$ cat src/rtl/instr_fetch.sv
// instr_fetch: PC-driven instruction fetch with req/ack memory handshake and tagged FIFO; define INSTR_FETCH_BYPASS_EN for zero-latency empty-FIFO bypass
module instr_fetch #(
    parameter int ADDR_W = 8,
    parameter int INSN_W = 16,
    parameter int DEPTH  = 4
) (
    input  logic              clk,
    input  logic              rst_n,
    input  logic [ADDR_W-1:0] pc,
    input  logic              flush,
    output logic              stop_en,
    output logic              imem_req,
    output logic [ADDR_W-1:0] imem_addr,
    input  logic              imem_ack,
    input  logic [INSN_W-1:0] imem_rdata,
    output logic              insn_valid,
    input  logic              insn_ready,
    output logic [INSN_W-1:0] insn,
    output logic [ADDR_W-1:0] insn_pc
);
    localparam int PW = $clog2(DEPTH);
    localparam int CW = PW + 1;

    typedef enum logic [1:0] {IDLE, REQ, DROP} state_t;

    state_t state, state_next;
    logic [INSN_W-1:0] mem_insn [DEPTH];
    logic [ADDR_W-1:0] mem_pc [DEPTH];
    logic [PW-1:0] rd_ptr, wr_ptr;
    logic [CW-1:0] count, count_next;
    logic [ADDR_W-1:0] addr_q;
    logic acked, byp, push, pop, has_room;

    assign acked = state == REQ && imem_ack;
`ifdef INSTR_FETCH_BYPASS_EN
    assign byp = acked && count == '0 && insn_ready && !flush;
`else
    assign byp = 1'b0;
`endif
    assign push = acked && !flush && !byp;
    assign pop = count != '0 && insn_ready && !flush;
    assign count_next = flush ? '0 : count + CW'(push) - CW'(pop);
    assign has_room = count_next < CW'(DEPTH);

    assign imem_req = state != IDLE;
    assign imem_addr = state == DROP ? addr_q : pc;
    assign stop_en = !(acked || flush);
    assign insn_valid = count != '0 || byp;
    assign insn = byp ? imem_rdata : mem_insn[rd_ptr];
    assign insn_pc = byp ? pc : mem_pc[rd_ptr];

    // next fetch state: keep one request outstanding only while space is guaranteed
    always_comb begin
        state_next = state;
        case (state)
            IDLE: state_next = (has_room && !flush) ? REQ : IDLE;
            REQ:  state_next = imem_ack ? ((has_room && !flush) ? REQ : IDLE) : (flush ? DROP : REQ);
            DROP: state_next = imem_ack ? IDLE : DROP;
            default: state_next = IDLE;
        endcase
    end

    // control registers: state, occupancy, pointers and the address held while dropping
    always_ff @(posedge clk or negedge rst_n) begin
        if (!rst_n) begin
            state  <= IDLE;
            count  <= '0;
            rd_ptr <= '0;
            wr_ptr <= '0;
            addr_q <= '0;
        end else begin
            state  <= state_next;
            count  <= count_next;
            rd_ptr <= flush ? '0 : rd_ptr + PW'(pop);
            wr_ptr <= flush ? '0 : wr_ptr + PW'(push);
            addr_q <= state == REQ ? pc : addr_q;
        end
    end

    // FIFO storage: instruction tagged with the address it was fetched from
    always_ff @(posedge clk or negedge rst_n) begin
        if (!rst_n) begin
            for (int i = 0; i < DEPTH; i++) begin
                mem_insn[i] <= '0;
                mem_pc[i]   <= '0;
            end
        end else if (push) begin
            mem_insn[wr_ptr] <= imem_rdata;
            mem_pc[wr_ptr]   <= pc;
        end
    end
endmodule
$ cat config.mk
export PLATFORM = asap7
export DESIGN_NAME = instr_fetch
export DESIGN_NICKNAME = d
export VERILOG_FILES = /design/src/rtl/instr_fetch.sv
export SDC_FILE = /design/constraint.sdc
export NUM_CORES = 1
export LEC_CHECK = 0
export ABC_CLOCK_PERIOD_IN_PS = 550
export BUFFER_PORTS_ARGS = -buffer_cell BUFx2_ASAP7_75t_R
export CAP_MARGIN = 5
export CORE_ASPECT_RATIO = 1.75
export CORE_MARGIN = 2
export CORE_UTILIZATION = 35
export CORNER = TC
export DETAILED_ROUTE_END_ITERATION = 7
export GPL_ROUTABILITY_DRIVEN = 0
export HOLD_SLACK_MARGIN = 10.0
export PLACE_DENSITY = 0.62
export RECOVER_POWER = 50
export SLEW_MARGIN = 20
export SYNTH_ARGS = -nofsm -noshare
export SYNTH_HDL_FRONTEND = slang
export SYNTH_SLANG_ARGS = --single-unit
$ cat constraint.sdc
# times in ps, capacitances in fF
create_clock -name clk -period 550 [get_ports clk]
set_input_delay 0 -clock clk [delete_from_list [all_inputs] [get_ports clk]]
set_output_delay 0 -clock clk [all_outputs]
set_load 1 [all_outputs]
==> results.sh, run 1 <==
export IMPL_wl_m4_um=114
export IMPL_netSwitchingFraction_pct=31.2
export IMPL_synth_area_per_cell_um2=0.143
export IMPL_n_antenna_cell=0
export IMPL_status="complete, but fails checks"
export IMPL_netlist_instances=595
export IMPL_drt_initial_drc_count=149
export IMPL_area_growth_pct=32.2
export IMPL_grt_remaining_overflow=0
export IMPL_synth_area_leaders="DFFASRHQNx1, NAND2x1, AO21x1"
export IMPL_synth_seq_cells=113
export IMPL_violations="max-slew violations"
export IMPL_num_vias=6271
export IMPL_port_buffers=63
export IMPL_power_leakage_uw=0.0821
export IMPL_slowest_stage="OR5x1"
export IMPL_comb_power_share_pct=40.6
export IMPL_core_area_um2=237
export IMPL_clock_sinks=113
export IMPL_critical_path_arrival_ps=453
export IMPL_worst_pin_slew_ps=448
export IMPL_worst_setup_path_start_kind="flip-flop"
export IMPL_path_cells="OR2x2 > OR5x1 > BUFx3 > NAND2x1 > OA21x2"
export IMPL_h_tree_depth=4
export IMPL_cp_max_fo=32
export IMPL_die_y_um=24.7
export IMPL_synth_area_um2=85.4
export IMPL_rsz0062_at_grt="false"
export IMPL_pwr_share_clk_pct=24.1
export IMPL_post_cts_resize_count=0
export IMPL_fp_row_count=75
export IMPL_design_area_um2=113
export IMPL_grt_usage_pct=5.71
export IMPL_worstPathRequired_ps=613
export IMPL_layout_common_cells="BUFx2, DFFASRHQNx1, TIEHIx1"
export IMPL_dr_pass1_iters=4
export IMPL_power_density_mw_per_mm2=10300
export IMPL_fmax_ghz=2.56
export IMPL_ios=64
export IMPL_p_seq_share_pct=35.3
export IMPL_yosys_area_top_type_share_pct=50.2
export IMPL_synth_compound_area_share_pct=22.0
export IMPL_drt_total_wl_mm=1.79
export IMPL_synth_comb_area_leader="compound AO/OA/AOI/OAI gates"
export IMPL_drcViolationCount=0
export IMPL_dpl_cell_area_um2=96.6
export IMPL_dieArea_um2=390
export IMPL_numCtsBuffers=17
export IMPL_peakVddDrop_uv=2180
export IMPL_ctsHoldBuffers=151
export IMPL_slew_headroom_pct=-39.9
export IMPL_multi_input_area_um2=36.4
export IMPL_critPathCaptureType="flip-flop"
export IMPL_synth_xor_area_share_pct=0.751
export IMPL_first_global_vias=5812
export IMPL_start_util_pct=36.0
export IMPL_ant_nets=0
export IMPL_hold_path_class="in2reg"
export IMPL_clockBufferDepth=2
export IMPL_cts_tree="built"
export IMPL_fin_nets=941
export IMPL_p_int_uw=799
export IMPL_timing_reg2reg_setup_slack_ps=160
export IMPL_root_buffer="BUFx4"
export IMPL_final_period_utilization_pct=71.0
export IMPL_grt_max_degree=94
export IMPL_synthDistinctLibCells=25
export IMPL_postCtsSetupBuffers=0
export IMPL_avgViaCountPerCell=5.84
export IMPL_final_seq_area_um2=42.8
export IMPL_grt_pass1_wl_mm=2.88
export IMPL_die_w_um=15.8
export IMPL_maxCapViolations=0
export IMPL_finalSetupTns_ps=0
export IMPL_wl_m2_um=668
export IMPL_layout_commonest_cell="BUFx2"
export IMPL_yosys_warnings=1
export IMPL_synth_simple_area_share_pct=19.6
export IMPL_path_clk_slew_ps=14
export IMPL_m3_wirelength_um=955
export IMPL_cpPeakStageDelay_ps=103
export IMPL_min_period_ps=390
export IMPL_yosys_area_top_type="DFFASRHQNx1"
export IMPL_drv_slew=94
export IMPL_setup_viol=0
export IMPL_clk_insertion_delay_late_ps=84
export IMPL_skew_ps=6.02
export IMPL_synthAdderAreaFrac_pct=0.239
export IMPL_hold_viol=0
export IMPL_critical_path_class="reg2reg"
export IMPL_worst_path_buf_inv=1
export IMPL_seq_area_frac_synth_pct=50.2
export IMPL_wire_per_inst_um=1.67
export IMPL_fill_cells=1256
export IMPL_place_hpwl_mm=1.11
export IMPL_drive_gt1_share_pct=39.4
export IMPL_cp_top_family="simple AND/OR/NAND/NOR gates"
export IMPL_power_net_switching_uw=362
==> synthesized netlist by cell type <==
| library cell | n |
|---|---|
| BUFx3 | 9 |
| OR3x1 | 2 |
| INVx1 | 57 |
| NOR2x1 | 69 |
| AND5x1 | 1 |
| NAND2x1 | 98 |
| BUFx6f | 6 |
| AND2x2 | 5 |
| OA31x2 | 1 |
| XNOR2x2 | 4 |
| OR2x2 | 2 |
| OA21x2 | 72 |
| AND3x1 | 4 |
| AOI21x1 | 2 |
| BUFx2 | 20 |
| AND4x1 | 1 |
| OR5x1 | 4 |
| FAx1 | 1 |
| BUFx4f | 4 |
| NAND3x1 | 2 |
| TIEHIx1 | 1 |
| OAI21x1 | 2 |
| OA211x2 | 25 |
| DFFASRHQNx1 | 113 |
| AO21x1 | 90 |
==> worst register-to-register path: cells and delay by family, from the launching register on <==
family / cells / stage delay (ps)
AOI/OAI and AO/OA: 1 / 25
buffers and inverters: 1 / 79
DFF: 1 / 87
and+or+nand+nor: 3 / 178
==> power groups by stage <==
stage / Clock, uW / Combinational [uW] / Sequential [uW]
after floorplan: 0 / 337 / 405
after global placement: 0 / 426 / 415
after detailed placement: 0 / 428 / 414
after CTS: 283 / 477 / 410
after global routing: 290 / 502 / 416
final: 280 / 472 / 411
==> path summary, 6_finish.rpt <==
path / startpoint / endpoint / depth (start not counted)
min in group asynchronous: rst_n / mem_insn[50] / 7
hold reg to reg: mem_pc[6] / mem_pc[6] / 2
hold / removal: imem_rdata[8] / mem_insn[56] / 6
setup reg to reg: state[0] / mem_insn[20] / 5
setup / recovery: state[0] / mem_insn[20] / 5
max in group asynchronous: rst_n / addr_q[0] / 7
==> flip-flops by register name, indices dropped and copies added, names as in the netlist <==
name      count
mem_pc       32
count         3
state         2
addr_q        8
wr_ptr        2
rd_ptr        2
mem_insn     64
==> cells by family after synthesis <==
group / count (synthesis)
adders and majority gates: 1
xor gates and xnor gates: 4
AOI/OAI and AO/OA: 192
buffers and inverters: 96
other: 1
DFF: 113
and+or+nand+nor: 188
==> area by class of cell <==
type	count	share of cell area [%]
sequential	113	38.0
clock buffer	24	4.11
clock inverter	7	0.465
timing repair buffer	224	14.7
multi-input combinational	385	32.3
tie	113	4.38
inverter	57	2.21
tap	150	3.88
==> stage by stage <==
stage	instances	power (uW)	setup slack (ps)	hold WS, ps	util [%]
2_1_floorplan	707	742	264	-21.2	-
3_3_place_gp	889	840	176	8.93	40.7
3_5_place_dp	889	843	172	8.99	40.7
4_1_cts	1071	1170	164	10.2	47.5
5_1_grt	1073	1210	152	10.3	47.6
6_report	1073	1160	160	13.5	47.6
==> per-layer routing <==
layer  vias up  track usage (%)
M7           -                0
M6           0                0
M5           2             1.91
M4          49             2.05
M3         207             12.0
M2        3555             11.8
M1        2458                -
No activity file was read; power rests on OpenSTA's default activity.
==> inputs of run 2 (changes only) <==
ABC_AREA = 1   (was unset)
ABC_CLOCK_PERIOD_IN_PS = 370   (was 550)
clock period = 370 ps   (was 550 ps; I/O delays follow)
==> run 2 against run 1 <==
Effect of this change: the run still ends with max-slew violations unresolved; worst hold slack lost 1.2 ps; clock-buffer cell count increased by 5; wire length is 17% higher; non-clock buffer count down 13; critical path type is now reg2out; critical endpoint is now insn_pc[2]; largest cell class unchanged.
==> results.sh, run 2 <==
export IMPL_numCtsBuffers=17
export IMPL_synth_area_per_cell_um2=0.138
export IMPL_total_power_uw=1650
export IMPL_fin_util_pct=46.3
export IMPL_cts_tree="built"
export IMPL_maxCapViolations=0
export IMPL_m3_wirelength_mm=1.13
export IMPL_critical_path_class="reg2out"
export IMPL_ant_nets=0
export IMPL_h_tree_depth=4
export IMPL_cp_top_family="buffers and inverters"
export IMPL_root_buffer="BUFx8"
export IMPL_final_cells=1144
export IMPL_yosys_warnings=1
export IMPL_port_buffers=63
export IMPL_hold_viol=0
export IMPL_wire_per_inst_um=1.84
export IMPL_dr_pass1_iters=3
export IMPL_largest_register_ff_count=64
export IMPL_cp_max_fo=51
export IMPL_first_global_vias=6550
export IMPL_drt_initial_drc_count=115
export IMPL_place_ws_ps=61.2
export IMPL_fin_ws_ps=17.1
export IMPL_seq_area_frac_synth_pct=45.7
export IMPL_synthMostInstantiatedCell="OAI21x1"
export IMPL_clk_insertion_delay_late_ps=78
export IMPL_drcViolationCount=0
export IMPL_synth_area_um2=93.7
export IMPL_clockBufferDepth=2
export IMPL_synth_seq_cells=113
export IMPL_max_flop_register="mem_insn"
export IMPL_top_layer_used="M5"
export IMPL_critPathCaptureType="primary output"
export IMPL_die_y_um=25.6
export IMPL_ys_flop_type="DFFASRHQNx1"
export IMPL_layout_common_cells="BUFx2, OAI21x1, INVx1"
export IMPL_wl_m4_um=146
export IMPL_synthArstFlopShare_pct=100
export IMPL_place_inst=976
export IMPL_avgViaCountPerCell=5.95
export IMPL_fp_row_count=79
export IMPL_min_period_ps=353
export IMPL_top_regs="mem_insn (64), mem_pc (32), addr_q (8)"
export IMPL_area_growth_pct=29.9
export IMPL_n_antenna_cell=0
export IMPL_fin_nets=1004
export IMPL_hold_path_class="in2reg"
export IMPL_path_cells="BUFx2 > AO21x1 > AO21x1 > NAND2x1 > BUFx2"
export IMPL_worst_setup_path_start_kind="flip-flop"
export IMPL_peakVddDrop_uv=3870
export IMPL_num_vias=6810
export IMPL_place_hpwl_mm=1.26
export IMPL_finalSetupTns_ps=0
export IMPL_slew_headroom_pct=-13.2
export IMPL_layout_commonest_cell="BUFx2"
export IMPL_drt_total_wl_mm=2.10
export IMPL_setup_viol=0
export IMPL_ios=64
export IMPL_worstPathRequired_ps=370
export IMPL_critical_path_arrival_ps=353
export IMPL_violations="max-slew violations"
export IMPL_worst_pin_slew_ps=362
export IMPL_status="complete, but fails checks"
export IMPL_grt_max_degree=81
export IMPL_grt_pass1_wl_mm=3.40
export IMPL_power_leakage_uw=0.0877
export IMPL_grt_usage_pct=6.45
export IMPL_cpPeakStageDelay_ps=90
export IMPL_netlist_instances=680
export IMPL_yosys_area_top_type="DFFASRHQNx1"
export IMPL_die_w_um=16.4
export IMPL_worst_path_buf_inv=2
export IMPL_synth_area_leaders="DFFASRHQNx1, OAI21x1, AO21x1"
export IMPL_core_area_um2=263
export IMPL_drv_slew=81
export IMPL_start_util_pct=35.7
export IMPL_final_period_utilization_pct=95.4
export IMPL_clock_sinks=113
export IMPL_skew_ps=6.55
export IMPL_timing_reg2reg_setup_slack_ps=34
export IMPL_fmax_ghz=2.83
export IMPL_synth_common_cells="OAI21x1, INVx1, DFFASRHQNx1, AO21x1, NAND2x1"
export IMPL_synthDistinctLibCells=25
export IMPL_postCtsSetupBuffers=0
export IMPL_yosys_area_top_type_share_pct=45.7
export IMPL_wl_m2_um=777
export IMPL_power_density_mw_per_mm2=13500
export IMPL_dieArea_um2=420
export IMPL_grt_remaining_overflow=0
export IMPL_rsz0062_at_grt="false"
export IMPL_path_clk_slew_ps=11
export IMPL_slowest_stage="BUFx2"
export IMPL_drive_gt1_share_pct=27.5
==> run 2: cell types whose count changed after synthesis, moves of 16 or more <==
cell,delta
AO21x1,+16
INVx1,+72
NAND2x1,-59
NOR2x1,-54
OA211x2,-24
OA21x2,-64
OAI21x1,+192
==> run 2: per-layer routing <==
layer	track usage, %	vias to the layer above
M3	13.9	267
M7	0	-
M5	1.94	0
M1	-	2656
M6	0	0
M2	13.5	3844
M4	1.94	43
==> run 2: power by group <==
group / switching, uW / internal, uW / total, uW
combinational: 319 / 290 / 609
clock: 170 / 394 / 564
sequential: 59.8 / 413 / 473
total: 549 / 1100 / 1650
==> run 2: per-stage QoR <==
stage / hold slack [ps] / instance area [um^2]
finish: 12.3 / 122
CTS: 10.0 / 122
global placement: 20.2 / 105
global route: 12.5 / 122
detailed placement: 20.1 / 105
floorplan: -21.2 / 98.6
==> run 2: repair_timing <==
| item | in CTS | in global routing |
|---|---|---|
| gates resized for setup | 0 | 0 |
| hold endpoints to repair | 160 | 7 |
| hold buffers | 136 | 1 |
==> run 2: area by class of cell <==
cell class / count / area, um^2
multi-input cells: 385 / 40.5
well taps: 158 / 4.61
clock inverters: 2 / 0.146
inverters: 133 / 5.90
repair buffers: 211 / 15.6
fillers: 1421 / 141
tie cells: 113 / 4.94
clock buffers: 29 / 7.09
flip-flops and latches: 113 / 42.8
==> run 2: final timing paths <==
| path | start | endpoint | cells after the start |
|---|---|---|---|
| min | pc[1] | mem_pc[9] | 6 |
| max reg2reg | state[1] | mem_insn[26] | 7 |
| max in group asynchronous | rst_n | mem_insn[20] | 7 |
| max | rd_ptr[0] | insn_pc[2] | 5 |
| min in group asynchronous | rst_n | mem_pc[27] | 6 |
| min reg2reg | mem_insn[6] | mem_insn[6] | 3 |
==> run 2: kinds of logic (layout without fill, tap and decap cells) <==
family / count (synthesis) / in the layout / share of synthesized area (%)
AOI/OAI and AO/OA: 311 / 311 / 35.3
buffers and inverters: 181 / 375 / 10.9
DFF: 113 / 113 / 45.7
xor gates and xnor gates: 4 / 4 / 0.685
and+or+nand+nor: 69 / 69 / 7.10
other: 1 / 113 / 0.0467
adders and majority gates: 1 / 1 / 0.218
==> run 2: worst register-to-register path: cells and delay by family, from the launching register on <==
kind                   cells  stage delay (ps)
and+or+nand+nor            4              165
buffers and inverters      2               44
DFF                        1               87
AOI/OAI and AO/OA          1               31
==> inputs of run 3 (changes only) <==
ABC_AREA = unset   (was 1)
==> run 3 against run 2 <==
Effect of this change: the flow now finishes without violations; sequential share of layout area up 2.6 points; worst hold slack better by 1.1 ps; clock skew down 0.91 ps; maximum frequency up 4.8%; critical path type unchanged.
==> results.sh, run 3 (synthesis results as in run 1) <==
export IMPL_status="finished, final reports clean"
export IMPL_reg2reg_to="mem_insn[4]"
export IMPL_numCtsBuffers=17
export IMPL_h_tree_depth=4
export IMPL_cp_max_fo=19
export IMPL_core_area_um2=237
export IMPL_grt_usage_pct=5.82
export IMPL_drt_total_wl_mm=1.80
export IMPL_place_ws_ps=69.9
export IMPL_fin_ws_ps=33.2
export IMPL_place_hpwl_mm=1.08
export IMPL_power_density_mw_per_mm2=15300
export IMPL_fmax_ghz=2.97
export IMPL_hold_path_class="in2reg"
export IMPL_die_y_um=24.7
export IMPL_die_w_um=15.8
export IMPL_largest_register_ff_count=64
export IMPL_drt_initial_drc_count=100
export IMPL_max_flop_register="mem_insn"
export IMPL_cts_tree="built"
export IMPL_critPathCaptureType="primary output"
export IMPL_fin_util_pct=47.8
export IMPL_clockBufferDepth=2
export IMPL_grt_max_degree=81
export IMPL_hold_path_startpoint="imem_ack"
export IMPL_r2r_start="state[0]"
export IMPL_finalSetupTns_ps=0
export IMPL_dr_pass1_iters=3
export IMPL_drcViolationCount=0
export IMPL_drive_gt1_share_pct=39.7
export IMPL_slew_headroom_pct=14.0
export IMPL_fin_nets=945
export IMPL_worstPathRequired_ps=370
export IMPL_min_to="state[1]"
export IMPL_worst_setup_path_start_kind="flip-flop"
export IMPL_hold_viol=0
export IMPL_layout_common_cells="BUFx2, DFFASRHQNx1, TIEHIx1"
export IMPL_path_clk_slew_ps=14
export IMPL_top_regs="mem_insn (64), mem_pc (32), addr_q (8)"
export IMPL_grt_remaining_overflow=0
export IMPL_skew_ps=5.64
export IMPL_final_period_utilization_pct=91.0
export IMPL_avgViaCountPerCell=5.78
export IMPL_dieArea_um2=390
export IMPL_wire_per_inst_um=1.67
export IMPL_timing_reg2reg_setup_slack_ps=47
export IMPL_power_leakage_uw=0.0831
export IMPL_worst_pin_slew_ps=275
export IMPL_rsz0062_at_grt="false"
export IMPL_min_period_ps=337
export IMPL_clk_insertion_delay_late_ps=84
export IMPL_ant_nets=0
export IMPL_area_growth_pct=32.8
export IMPL_ff2ff_path_depth=6
export IMPL_critical_path_class="reg2out"
export IMPL_num_vias=6217
export IMPL_drv_slew=0
export IMPL_grt_pass1_wl_mm=2.91
export IMPL_postCtsSetupBuffers=0
export IMPL_n_antenna_cell=0
export IMPL_first_global_vias=5913
export IMPL_fp_row_count=75
export IMPL_root_buffer="BUFx4"
export IMPL_critical_path_arrival_ps=337
export IMPL_maxCapViolations=0
export IMPL_min_path_cells=7
export IMPL_setup_viol=0
export IMPL_layout_commonest_cell="BUFx2"
export IMPL_port_buffers=63
export IMPL_start_util_pct=36.0
export IMPL_clock_sinks=113
export IMPL_ios=64
export IMPL_peakVddDrop_uv=3350
## run 3: changes by cell type in the layout (fill, tap and decap cells not counted), sizes merged, moves of 4 or more
cell	delta
BUF	+16
OA211	+24
OAI21	-192
OA21	+64
AO21	-16
NOR2	+53
OR5	+4
INV	-76
NAND2	+53
## run 3: stage by stage
step                      instances  instance area, um^2  hold slack [ps]  total power, uW
after floorplan                 707                 90.3            -21.2             1100
after global placement          892                 97.0             22.4             1250
after detailed placement        892                 97.0             22.9             1260
after CTS                      1073                  113             10.3             1760
after global routing           1076                  113             10.1             1810
final                          1076                  113             13.4             1740
## run 3: metal layers
metal	track usage, %	routed length, um	vias up
M1	-	-	2465
M2	12.0	673	3461
M3	12.1	934	236
M4	2.20	128	53
M5	2.02	59	2
M6	0	0	0
M7	0	0	-
## run 3: power by group
part	internal [uW]	leakage (uW)	switching, uW
clock	279	0.00757	142
sequential	511	0.0213	95.6
combinational	418	0.0542	293
total	1210	0.0831	530
## run 3: final cells by class
class                           count  area (um^2)
Clock inverter                      2        0.146
Inverter                           57         2.49
Fill cell                        1303          124
Clock buffer                       28         5.10
Sequential cell                   113         42.8
Multi-Input combinational cell    385         36.5
Tap cell                          150         4.37
Tie cell                          113         4.94
Timing Repair Buffer              228         17.0
## run 3: worst max-delay path by stage
| stage | from | slack, ps | to | depth (start not counted) |
|---|---|---|---|---|
| after global placement | state[0] | 72 | mem_insn[17] | 6 |
| after detailed placement | state[0] | 70 | mem_insn[17] | 6 |
| final | rd_ptr[0] | 33 | insn_pc[6] | 5 |
| after CTS | rd_ptr[0] | 27 | insn_pc[3] | 5 |
| after floorplan | state[0] | 84 | state[0] | 8 |
| after global routing | rd_ptr[0] | 12 | insn_pc[6] | 5 |
## run 3: worst max-delay path: stages (launching register included)
cell         delay, ps
DFFASRHQNx1         59
INVx1               59
BUFx3               47
OA211x2             42
AO21x1              24
BUFx2               20
## run 3: what timing repair did
item                                   CTS  global route
hold buffers                           151             3
endpoints found under the hold margin  173             6
setup endpoints to repair                3             0
